[src/rtl/rs_pkg.sv]
// Shared reservation-station definitions: opcodes, the "no tag" encoding and
// the mapping from entry index to the CDB tag that entry owns.
package rs_pkg;

  localparam int TAG_NONE = 0;

  localparam logic [5:0] OP_ADD = 6'b000001;
  localparam logic [5:0] OP_SUB = 6'b000010;
  localparam logic [5:0] OP_BEQ = 6'b111001;
  localparam logic [5:0] OP_JMP = 6'b011010;

  function automatic int entry_tag(input int base, input int i);
    return base + i;
  endfunction

endpackage

[src/rtl/rs_age_matrix.sv]
// Relative-age tracker: row i holds a bit for every entry allocated before i.
// The grant is the requesting entry that has no older requester.
module rs_age_matrix #(
  parameter int N = 4
) (
  input  logic         clk,
  input  logic         rst,
  input  logic         flush,
  input  logic [N-1:0] alloc,
  input  logic [N-1:0] free,
  input  logic [N-1:0] valid,
  input  logic [N-1:0] req,
  output logic [N-1:0] grant
);

  logic [N-1:0] age_q [N];
  logic [N-1:0] age_d [N];

  always_comb begin
    for (int i = 0; i < N; i++) begin
      // A freed entry must drop out of every row, or a later reuse of its
      // slot would look older than entries that really precede it.
      age_d[i] = age_q[i] & ~free;
      if (alloc[i]) begin
        age_d[i] = valid & ~free;
      end
      if (flush) begin
        age_d[i] = '0;
      end
    end
  end

  always_comb begin
    for (int i = 0; i < N; i++) begin
      grant[i] = req[i] & ~(|(req & age_q[i]));
    end
  end

  always_ff @(posedge clk or posedge rst) begin
    if (rst) begin
      for (int i = 0; i < N; i++) begin
        age_q[i] <= '0;
      end
    end else begin
      for (int i = 0; i < N; i++) begin
        age_q[i] <= age_d[i];
      end
    end
  end

endmodule

[src/rtl/rs_alu_param.sv]
// Integer/branch reservation station: holds issued ops, snoops the CDB for
// missing operands and offers the oldest ready entry to the ALU.
module rs_alu_param
  import rs_pkg::*;
#(
  parameter int NUM_RS   = 4,
  parameter int XLEN     = 64,
  parameter int TAG_W    = 4,
  parameter int TAG_BASE = 1,
  parameter int ROB_W    = 2,
  parameter int OPC_W    = 6
) (
  input  logic                         clk,
  input  logic                         rst,
  input  logic                         flush,
  input  logic                         issue_valid,
  output logic                         issue_ready,
  output logic [TAG_W-1:0]             issue_tag,
  input  logic [OPC_W-1:0]             issue_opcode,
  input  logic [TAG_W-1:0]             issue_tag1,
  input  logic [TAG_W-1:0]             issue_tag2,
  input  logic [XLEN-1:0]              issue_op1,
  input  logic [XLEN-1:0]              issue_op2,
  input  logic [XLEN-1:0]              issue_pc,
  input  logic [XLEN-1:0]              issue_off,
  input  logic [ROB_W-1:0]             issue_rob,
  input  logic                         cdb_valid,
  input  logic [TAG_W-1:0]             cdb_tag,
  input  logic [XLEN-1:0]              cdb_data,
  output logic                         fu_valid,
  input  logic                         fu_ready,
  output logic [XLEN-1:0]              fu_a,
  output logic [XLEN-1:0]              fu_b,
  output logic [XLEN-1:0]              fu_pc,
  output logic [XLEN-1:0]              fu_off,
  output logic [OPC_W-1:0]             fu_opcode,
  output logic [TAG_W-1:0]             fu_tag,
  output logic [ROB_W-1:0]             fu_rob,
  output logic [$clog2(NUM_RS+1)-1:0]  occupancy
);

  localparam int IDX_W = $clog2(NUM_RS);
  localparam int OCC_W = $clog2(NUM_RS+1);

  // Handshake: an offer (fu_valid) transfers on any cycle where fu_ready is
  // also high; once raised, the offer is held unchanged until it transfers.

  logic [NUM_RS-1:0] valid_q, valid_d;
  logic [TAG_W-1:0]  tag1_q [NUM_RS];
  logic [TAG_W-1:0]  tag1_d [NUM_RS];
  logic [TAG_W-1:0]  tag2_q [NUM_RS];
  logic [TAG_W-1:0]  tag2_d [NUM_RS];
  logic [XLEN-1:0]   op1_q  [NUM_RS];
  logic [XLEN-1:0]   op1_d  [NUM_RS];
  logic [XLEN-1:0]   op2_q  [NUM_RS];
  logic [XLEN-1:0]   op2_d  [NUM_RS];
  logic [XLEN-1:0]   pc_q   [NUM_RS];
  logic [XLEN-1:0]   pc_d   [NUM_RS];
  logic [XLEN-1:0]   off_q  [NUM_RS];
  logic [XLEN-1:0]   off_d  [NUM_RS];
  logic [OPC_W-1:0]  opc_q  [NUM_RS];
  logic [OPC_W-1:0]  opc_d  [NUM_RS];
  logic [ROB_W-1:0]  rob_q  [NUM_RS];
  logic [ROB_W-1:0]  rob_d  [NUM_RS];
  logic              lock_q, lock_d;
  logic [IDX_W-1:0]  lock_idx_q, lock_idx_d;
  logic [OCC_W-1:0]  occ_q, occ_d;

  logic [NUM_RS-1:0] ready, grant, alloc_oh, free_oh;
  logic [IDX_W-1:0]  free_idx, sel_idx, cur_idx;
  logic              do_issue, accept, cdb_live;

  assign cdb_live = cdb_valid && (cdb_tag != TAG_W'(TAG_NONE));

  always_comb begin
    for (int i = 0; i < NUM_RS; i++) begin
      ready[i] = valid_q[i] && (tag1_q[i] == TAG_W'(TAG_NONE)) &&
                 (tag2_q[i] == TAG_W'(TAG_NONE));
    end
  end

  always_comb begin
    free_idx = '0;
    for (int i = NUM_RS-1; i >= 0; i--) begin
      if (!valid_q[i]) free_idx = IDX_W'(i);
    end
    sel_idx = '0;
    for (int i = 0; i < NUM_RS; i++) begin
      if (grant[i]) sel_idx = IDX_W'(i);
    end
  end

  assign issue_ready = ~(&valid_q);
  assign issue_tag   = issue_ready ? TAG_W'(entry_tag(TAG_BASE, int'(free_idx))) : '0;
  assign fu_valid    = lock_q | (|ready);
  assign cur_idx     = lock_q ? lock_idx_q : sel_idx;
  assign do_issue    = issue_valid && issue_ready && !flush;
  assign accept      = fu_valid && fu_ready && !flush;
  assign alloc_oh    = do_issue ? (NUM_RS'(1) << free_idx) : '0;
  assign free_oh     = accept ? (NUM_RS'(1) << cur_idx) : '0;
  assign occupancy   = occ_q;

  always_comb begin
    fu_a      = '0;
    fu_b      = '0;
    fu_pc     = '0;
    fu_off    = '0;
    fu_opcode = '0;
    fu_tag    = '0;
    fu_rob    = '0;
    if (fu_valid) begin
      fu_a      = op1_q[cur_idx];
      fu_b      = op2_q[cur_idx];
      fu_pc     = pc_q[cur_idx];
      fu_off    = off_q[cur_idx];
      fu_opcode = opc_q[cur_idx];
      fu_tag    = TAG_W'(entry_tag(TAG_BASE, int'(cur_idx)));
      fu_rob    = rob_q[cur_idx];
    end
  end

  always_comb begin
    valid_d = valid_q;
    tag1_d  = tag1_q;
    tag2_d  = tag2_q;
    op1_d   = op1_q;
    op2_d   = op2_q;
    pc_d    = pc_q;
    off_d   = off_q;
    opc_d   = opc_q;
    rob_d   = rob_q;
    for (int i = 0; i < NUM_RS; i++) begin
      if (cdb_live && valid_q[i] && (tag1_q[i] == cdb_tag)) begin
        op1_d[i]  = cdb_data;
        tag1_d[i] = '0;
      end
      if (cdb_live && valid_q[i] && (tag2_q[i] == cdb_tag)) begin
        op2_d[i]  = cdb_data;
        tag2_d[i] = '0;
      end
    end
    if (accept) begin
      valid_d[cur_idx] = 1'b0;
    end
    if (do_issue) begin
      valid_d[free_idx] = 1'b1;
      pc_d[free_idx]    = issue_pc;
      off_d[free_idx]   = issue_off;
      opc_d[free_idx]   = issue_opcode;
      rob_d[free_idx]   = issue_rob;
      // A producer broadcasting in the issue cycle would otherwise be missed.
      if (cdb_live && (issue_tag1 == cdb_tag)) begin
        op1_d[free_idx]  = cdb_data;
        tag1_d[free_idx] = '0;
      end else begin
        op1_d[free_idx]  = issue_op1;
        tag1_d[free_idx] = issue_tag1;
      end
      if (cdb_live && (issue_tag2 == cdb_tag)) begin
        op2_d[free_idx]  = cdb_data;
        tag2_d[free_idx] = '0;
      end else begin
        op2_d[free_idx]  = issue_op2;
        tag2_d[free_idx] = issue_tag2;
      end
    end
    if (flush) begin
      valid_d = '0;
    end
  end

  always_comb begin
    lock_d     = lock_q;
    lock_idx_d = lock_idx_q;
    if (flush || accept) begin
      lock_d = 1'b0;
    end else if (fu_valid) begin
      lock_d     = 1'b1;
      lock_idx_d = cur_idx;
    end
    if (flush) begin
      occ_d = '0;
    end else begin
      occ_d = occ_q + OCC_W'(do_issue) - OCC_W'(accept);
    end
  end

  rs_age_matrix #(.N(NUM_RS)) u_age (
    .clk   (clk),
    .rst   (rst),
    .flush (flush),
    .alloc (alloc_oh),
    .free  (free_oh),
    .valid (valid_q),
    .req   (ready),
    .grant (grant)
  );

  always_ff @(posedge clk or posedge rst) begin
    if (rst) begin
      valid_q    <= '0;
      lock_q     <= 1'b0;
      lock_idx_q <= '0;
      occ_q      <= '0;
      for (int i = 0; i < NUM_RS; i++) begin
        tag1_q[i] <= '0;
        tag2_q[i] <= '0;
        op1_q[i]  <= '0;
        op2_q[i]  <= '0;
        pc_q[i]   <= '0;
        off_q[i]  <= '0;
        opc_q[i]  <= '0;
        rob_q[i]  <= '0;
      end
    end else begin
      valid_q    <= valid_d;
      lock_q     <= lock_d;
      lock_idx_q <= lock_idx_d;
      occ_q      <= occ_d;
      for (int i = 0; i < NUM_RS; i++) begin
        tag1_q[i] <= tag1_d[i];
        tag2_q[i] <= tag2_d[i];
        op1_q[i]  <= op1_d[i];
        op2_q[i]  <= op2_d[i];
        pc_q[i]   <= pc_d[i];
        off_q[i]  <= off_d[i];
        opc_q[i]  <= opc_d[i];
        rob_q[i]  <= rob_d[i];
      end
    end
  end

endmodule
[config.mk]
export PLATFORM = ihp-sg13g2
export DESIGN_NAME = rs_alu_param
export DESIGN_NICKNAME = d
export VERILOG_FILES = /design/src/rtl/rs_pkg.sv /design/src/rtl/rs_age_matrix.sv /design/src/rtl/rs_alu_param.sv
export SDC_FILE = /design/constraint.sdc
export NUM_CORES = 2
export LEC_CHECK = 0
export BUFFER_PORTS_ARGS = -buffer_cell sg13g2_buf_2
export CAP_MARGIN = 0
export CORE_AREA = 20 20 568 571
export DETAILED_ROUTE_END_ITERATION = 10
export DIE_AREA = 0 0 588 591
export HOLD_SLACK_MARGIN = 0.06
export MAX_ROUTING_LAYER = Metal4
export SETUP_SLACK_MARGIN = 0.02
export SYNTH_ARGS = -nofsm -noshare
export SYNTH_HDL_FRONTEND = slang
export SYNTH_SLANG_ARGS = --single-unit
[constraint.sdc]
create_clock -name clk -period 41.5 [get_ports clk]
set_clock_uncertainty 0.15 [all_clocks]
set_input_delay 2.075 -clock clk [delete_from_list [all_inputs] [get_ports clk]]
set_output_delay 2.075 -clock clk [all_outputs]
set_load 0.005 [all_outputs]
# Word-level counts from Yosys, hierarchy flattened
# Index checks and enable logic that the tools add are counted.
[word_totals] mem_count=0 rom_bits=0 out_inout_bits=277 latchBits=0 ram_bits=0 elab_cells=229 reg_bits=1110
[op_classes] bitwise=25 mul=0 n_addsub=4 magnitude_cmp=7 div_mod_pow=0 n_reduce_logical=48 n_eq_ne=10 mux=94 shifts=2
[op_table] op="bitwise mux 256 bit" n=6
[op_table] op="two-way mux 64 bit" n=21
[op_table] op="two-way mux 256 bit" n=4
[op_table] op="binary-select mux 64 bit (select 2 bit)" n=4
[op_table] op="demux 64 bit (select 2 bit)" n=1
[op_table] op="two-way mux 4 bit" n=20
[op_table] op="two-way mux 16 bit" n=4
[op_table] op="equality test 4 bit" n=10
[op_table] op="bitwise AND 16 bit" n=2
[op_table] op="bitwise AND 4 bit" n=8
[op_table] op="bitwise mux 16 bit" n=2
[op_table] op="zero test 4 bit" n=8
[op_table] op="logical AND 1 bit" n=30
[op_table] op="bitwise mux 24 bit" n=1
[op_table] op="two-way mux 6 bit" n=4
[op_table] op="two-way mux 2 bit" n=11
[op_table] op="NOT 16 bit" n=1
[op_table] op="OR reduction 4 bit" n=4
[op_table] op="binary-select mux 6 bit (select 2 bit)" n=1
[op_table] op="demux 6 bit (select 2 bit)" n=1
[op_table] op="two-way mux 3 bit" n=3
[op_table] op="bitwise mux 8 bit" n=1
[op_table] op="demux 4 bit (select 2 bit)" n=1
[op_table] op="NOT 4 bit" n=2
[op_table] op="23 further kinds" n=40

# Longest topological paths before layout
[depth] ltp_word=21 ltp_mapped=13 depth_no_buf=7

# By module
# Synthesis repeated with hierarchy kept, for this count alone.
[hier_totals] hier_cells=5130 area_unflattened_um2=104970.1
[modules_own_cells] mod="rs_alu_param" cells_per_inst=5045 seq_area_each_um2=53789.7 n_inst=1 area_per_inst_um2=103585.9
[modules_own_cells] mod="rs_age_matrix" cells_per_inst=85 seq_area_each_um2=783.8 n_inst=1 area_per_inst_um2=1384.2

# Least setup slack after synthesis
# OpenSTA, ideal clock, no wires.
[synth_timing] kind="register to output" startpoint="register tag1_q[11] (netlist bit)" endpoint="output port fu_b[0]" stages_incl_launch_ff=14 t_required_ps=39275 slack_ps=37789 arrival_ps=1486 path_cell_list="dfrbpq_1 buf_4 or4_1 nor4_2 a22oi_1 buf_4 a21oi_2 a21oi_2 buf_4 buf_16 buf_16 buf_16 mux2_1 o21ai_1"
[synth_between] elab_chain_len=16 elab_cells_between_ends=26 cone_classes="mux (8); bitwise (11); reduce/logical (7)"
[synth_lines] item="start, declared" line_no="rs_alu_param.sv:49" rtl="logic [TAG_W-1:0] tag1_q [NUM_RS];"
[synth_lines] item="start signal, assigned by index" line_no="rs_alu_param.sv:221" rtl="tag1_q[i] <= tag1_d[i];"
[synth_lines] item="zero test 4 bit (*)" line_no="rs_alu_param.sv:77" rtl="ready[i] = valid_q[i] && (tag1_q[i] == TAG_W'(TAG_NONE)) &&"
[synth_lines] item="logical AND 1 bit (*) (2 in a row)" line_no="rs_alu_param.sv:77"
[synth_lines] item="bitwise AND 4 bit" line_no="rs_age_matrix.sv:35" rtl="grant[i] = req[i] & ~(|(req & age_q[i]));"
[synth_lines] item="OR reduction 4 bit" line_no="rs_age_matrix.sv:35"
[synth_lines] item="NOT 1 bit" line_no="rs_age_matrix.sv:35"
[synth_lines] item="bitwise AND 1 bit" line_no="rs_age_matrix.sv:35"
[synth_lines] item="two-way mux 1 bit" line_no="rs_alu_param.sv:89" rtl="if (grant[i]) sel_idx = IDX_W'(i);"
[synth_lines] item="two-way mux 2 bit (2 in a row)" line_no="rs_alu_param.sv:89"
[synth_lines] item="two-way mux 2 bit" line_no="rs_alu_param.sv:96" rtl="assign cur_idx = lock_q ? lock_idx_q : sel_idx;"
[synth_lines] item="NOT 2 -> 3 bit (not written as such)" line_no="rs_alu_param.sv:113" rtl="fu_b = op2_q[cur_idx];"
[synth_lines] item="binary-select mux 64 bit (select 2 bit)" line_no="rs_alu_param.sv:113"
[synth_lines] item="two-way mux 64 bit (not written as such) (2 in a row)" line_no="rs_alu_param.sv:113"
[synth_lines] item="two-way mux 64 bit (*)" line_no="rs_alu_param.sv:111" rtl="if (fu_valid) begin"
[synth_lines] item="end, declared" line_no="rs_alu_param.sv:33" rtl="output logic [XLEN-1:0] fu_b,"
# Mark *: on every way between the ends. The rest lies on a longest branch, timed or not. The select of a mux whose other input is x is not followed.

# Worst setup path after layout
[layout_timing] startpoint="register tag2_q[0] (netlist bit)" endpoint="output port fu_pc[27]"
[layout_between] elab_chain_len=15 elab_cells_between_ends=25 cone_classes="mux (8); bitwise (11); reduce/logical (6)"
[layout_lines] item="start, declared" line_no="rs_alu_param.sv:51" rtl="logic [TAG_W-1:0] tag2_q [NUM_RS];"
[layout_lines] item="start signal, assigned by index" line_no="rs_alu_param.sv:222" rtl="tag2_q[i] <= tag2_d[i];"
[layout_lines] item="zero test 4 bit (*)" line_no="rs_alu_param.sv:78" rtl="(tag2_q[i] == TAG_W'(TAG_NONE));"
[layout_lines] item="logical AND 1 bit (*)" line_no="rs_alu_param.sv:77"
[layout_lines] item="bitwise AND 4 bit" line_no="rs_age_matrix.sv:35"
[layout_lines] item="OR reduction 4 bit" line_no="rs_age_matrix.sv:35"
[layout_lines] item="NOT 1 bit" line_no="rs_age_matrix.sv:35"
[layout_lines] item="bitwise AND 1 bit" line_no="rs_age_matrix.sv:35"
[layout_lines] item="two-way mux 1 bit" line_no="rs_alu_param.sv:89"
[layout_lines] item="two-way mux 2 bit (2 in a row)" line_no="rs_alu_param.sv:89"
[layout_lines] item="two-way mux 2 bit" line_no="rs_alu_param.sv:96"
[layout_lines] item="NOT 2 -> 3 bit (not written as such)" line_no="rs_alu_param.sv:114" rtl="fu_pc = pc_q[cur_idx];"
[layout_lines] item="binary-select mux 64 bit (select 2 bit)" line_no="rs_alu_param.sv:114"
[layout_lines] item="two-way mux 64 bit (not written as such) (2 in a row)" line_no="rs_alu_param.sv:114"
[layout_lines] item="two-way mux 64 bit (*)" line_no="rs_alu_param.sv:111"
[layout_lines] item="end, declared" line_no="rs_alu_param.sv:34" rtl="output logic [XLEN-1:0] fu_pc,"
# Marked as above.

==> impl_metrics.ini <==
[critical_path]
path_buf_inv = 9
worstSetupPathType = register to output pin
critical_path.max_stage_delay_ps = 300
path_cells = nor4_2 > nand4_1 > a21oi_2 > nand3_1 > o21ai_1 > buf_1 > buf_1 > buf_1 > buf_1 > buf_1 > buf_1 > buf_1 > buf_1 > a22oi_1 > o21ai_1 > buf_2
crit_path_start_kind = register
end_kind = output pin
crit_fanout = 8
cp.required_ps = 39270
critPathSlowestCell = buf_1
crit_family = buffers and inverters
cp_common_cell = buf_1
cp.arrival_ps = 3660

[synth]
yosysTopAreaCell = dfrbpq_1
ys_warn_count = 1
netlist_area_mm2 = 0.111
ys_seq_elements = 1110
synthCells = 6177
ys_seq_area_share_pct = 49.2
synth_top_area_share_pct = 49.2
synth_cell_types = 34
yosys-top-cells-area = dfrbpq_1 49%, mux2_1 19%, a22oi_1 6.4%
synth.avg_cell_area_um2 = 17.9
ys.flop_type = dfrbpq_1

[drt]
wl_per_cell_um = 40.3
routed-wl-metal3_um = 143000
wl_metal4_um = 11400
drt_iter0_markers = 3315
num_vias = 50479
vias_per_cell = 6.90
detail-route-antenna-nets = 0
dr.pass1.iters = 5
wl_metal2_um = 140000
drc = 0
routed_wl_um = 295000

[final_layout]
fill_cells = 17880
final_cell_mix = 1131 x mux2_1, 1110 x dfrbpq_1, 918 x buf_1
area_delta_synth_final_pct = 13.6
nets = 7649
final_cells = 7317
layout-drive-gt1-share_pct = 11.4
finalCoreUtilization_pct = 41.9
final_common_cell = mux2_1

[power]
p_per_area_mw_per_mm2 = 26.7
switching_share_pct = 19.0
p_comb_share_pct = 12.8
seq_power_share_pct = 55.5
p_switching_mw = 0.637
p_int_mw = 2.71
vdd_drop_max_v = 0.00170
clock_power_share_pct = 31.7
p_leak_nw = 11700

[sta]
hold_viol = 0
timing.final.ws_setup_ps = 35610
maxSlewViolCount = 0
fin_tns_setup_ps = 0
fin_crit_ps = 5890
drv_fanout = 1
max_freq_mhz = 170
relSlewSlack_pct = 62.5
post-route-period-util_pct = 14.2
finalSetupViolations = 0
worstMarginPinSlew_ps = 941
rsz0062_at_grt = no

[floorplanning]
io_pins = 623
die_h_um = 591
start_util_pct = 36.8
coreArea_mm2 = 0.300
taps = 0
die-area_mm2 = 0.348
rows = 145
die_w_um = 588

[clock_network]
cts-htree-levels = 5
cts_buffer_depth = 4
cts_sinks = 1110
insertion_delay_ps = 430
cts_buffers = 188
clkTransAtPathRegs_ps = 30
cts_resized = 0
cts_setup_buffers = 0
cts_tree = done
cts_hold_buf = 0
cts-root-buf = buf_16

[global_routing]
antenna_found_initial = 6
grt_overflow = 0
grt_start_max_net_pins = 17
grt_pass1_wl_um = 428000
first_global_vias = 52856
grt_use_total_pct = 14.5

[hold_path]
worstHoldPathType = register to register

[placed_design]
placed_cells = 7113
io_buffers = 620
pre_cts_slack_ps = 36100
gp_congestion = 0.703
dp_hpwl_um = 231000

[outcome]
violations = fanout limit
status = finished with violations

[run]
maxCapViolations = 0
-- cells by family (layout without fill, tap and decap cells) --
family,count (synthesis),in the layout,synth area share [%]
simple gates,1323,1323,9.33
compound gates,1423,1423,14.0
other cells,1,5,0.00656
xor+xnor,44,44,0.578
mux,1131,1131,18.6
buf+inv,1145,2281,8.33
flops,1110,1110,49.2
-- worst paths after layout --
path	from	to	slack, ps	cells after the start
worst max-delay path	tag2_q[0]$_DFF_PP0_	fu_pc[27]	35610	16
worst min-delay path	u_age.age_q[3]$_DFF_PP0_	u_age.age_q[3]$_DFF_PP0_	130	1
worst max register to register	valid_q[0]$_DFF_PP0_	pc_q[18]$_DFFE_PP0P_	37670	11
worst min register to register	u_age.age_q[3]$_DFF_PP0_	u_age.age_q[3]$_DFF_PP0_	130	1
max in group asynchronous	rst	off_q[95]$_DFFE_PP0P_	36930	12
min in group asynchronous	rst	op1_q[234]$_DFF_PP0_	1800	2
-- registers in the layout (all words and copies together) (netlist names), 4 cells and up --
| signal | count |
|---|---|
| off_q | 256 |
| op1_q | 256 |
| op2_q | 256 |
| pc_q | 256 |
| opc_q | 24 |
| tag1_q | 16 |
| tag2_q | 16 |
| u_age.age_q | 12 |
| rob_q | 8 |
| valid_q | 4 |
-- power groups by stage --
stage                     Combinational (mW)  Clock, mW  Sequential (mW)
after floorplan                        0.323          0             1.96
after global placement                 0.416          0             1.87
after detailed placement               0.426          0             1.87
after CTS                              0.430       1.06             1.86
after global routing                   0.472       1.10             1.88
final                                  0.432       1.06             1.86
-- cells in the mapped netlist, drive strengths merged (7+ instances only) --
cell type / count
nand3b: 24
xor2: 15
nor4: 14
o21ai: 369
nand4: 13
nor3: 138
nor2: 412
buf: 603
nor2b: 7
nand2: 658
a21oi: 15
xnor2: 29
a21o: 389
dfrbpq: 1110
mux2: 1131
a22oi: 650
nand3: 17
inv: 542
or2: 8
nand2b: 16
-- cell type report --
type / instances / area [µm²] / area share, %
Antenna cell: 3 / 16.3 / 0.0130
Clock buffer: 199 / 9030 / 7.18
Clock inverter: 2 / 10.9 / 0.00866
Inverter: 542 / 2950 / 2.35
Multi-Input combinational cell: 3921 / 47000 / 37.4
Sequential cell: 1110 / 54400 / 43.3
Tie cell: 2 / 14.5 / 0.0115
Timing Repair Buffer: 1538 / 12300 / 9.78
-- per-layer routing --
metal / global-route usage (%) / part of all wire (%) / vias to the layer above
Metal1: - / - / 24439
Metal2: 23.6 / 48 / 24499
Metal3: 18.6 / 49 / 1541
Metal4: 0.366 / 3.9 / 0
Metal5: - / 0 / -
-- through the flow --
step           instance area, µm²  hold WS (ps)  power [mW]
6_report                   126000           133        3.36
5_1_grt                    126000           144        3.45
4_1_cts                    126000           128        3.35
3_5_place_dp               117000           121        2.30
3_3_place_gp               117000           119        2.28
2_1_floorplan              111000           102        2.28
No activity file was read; power rests on OpenSTA's default activity.
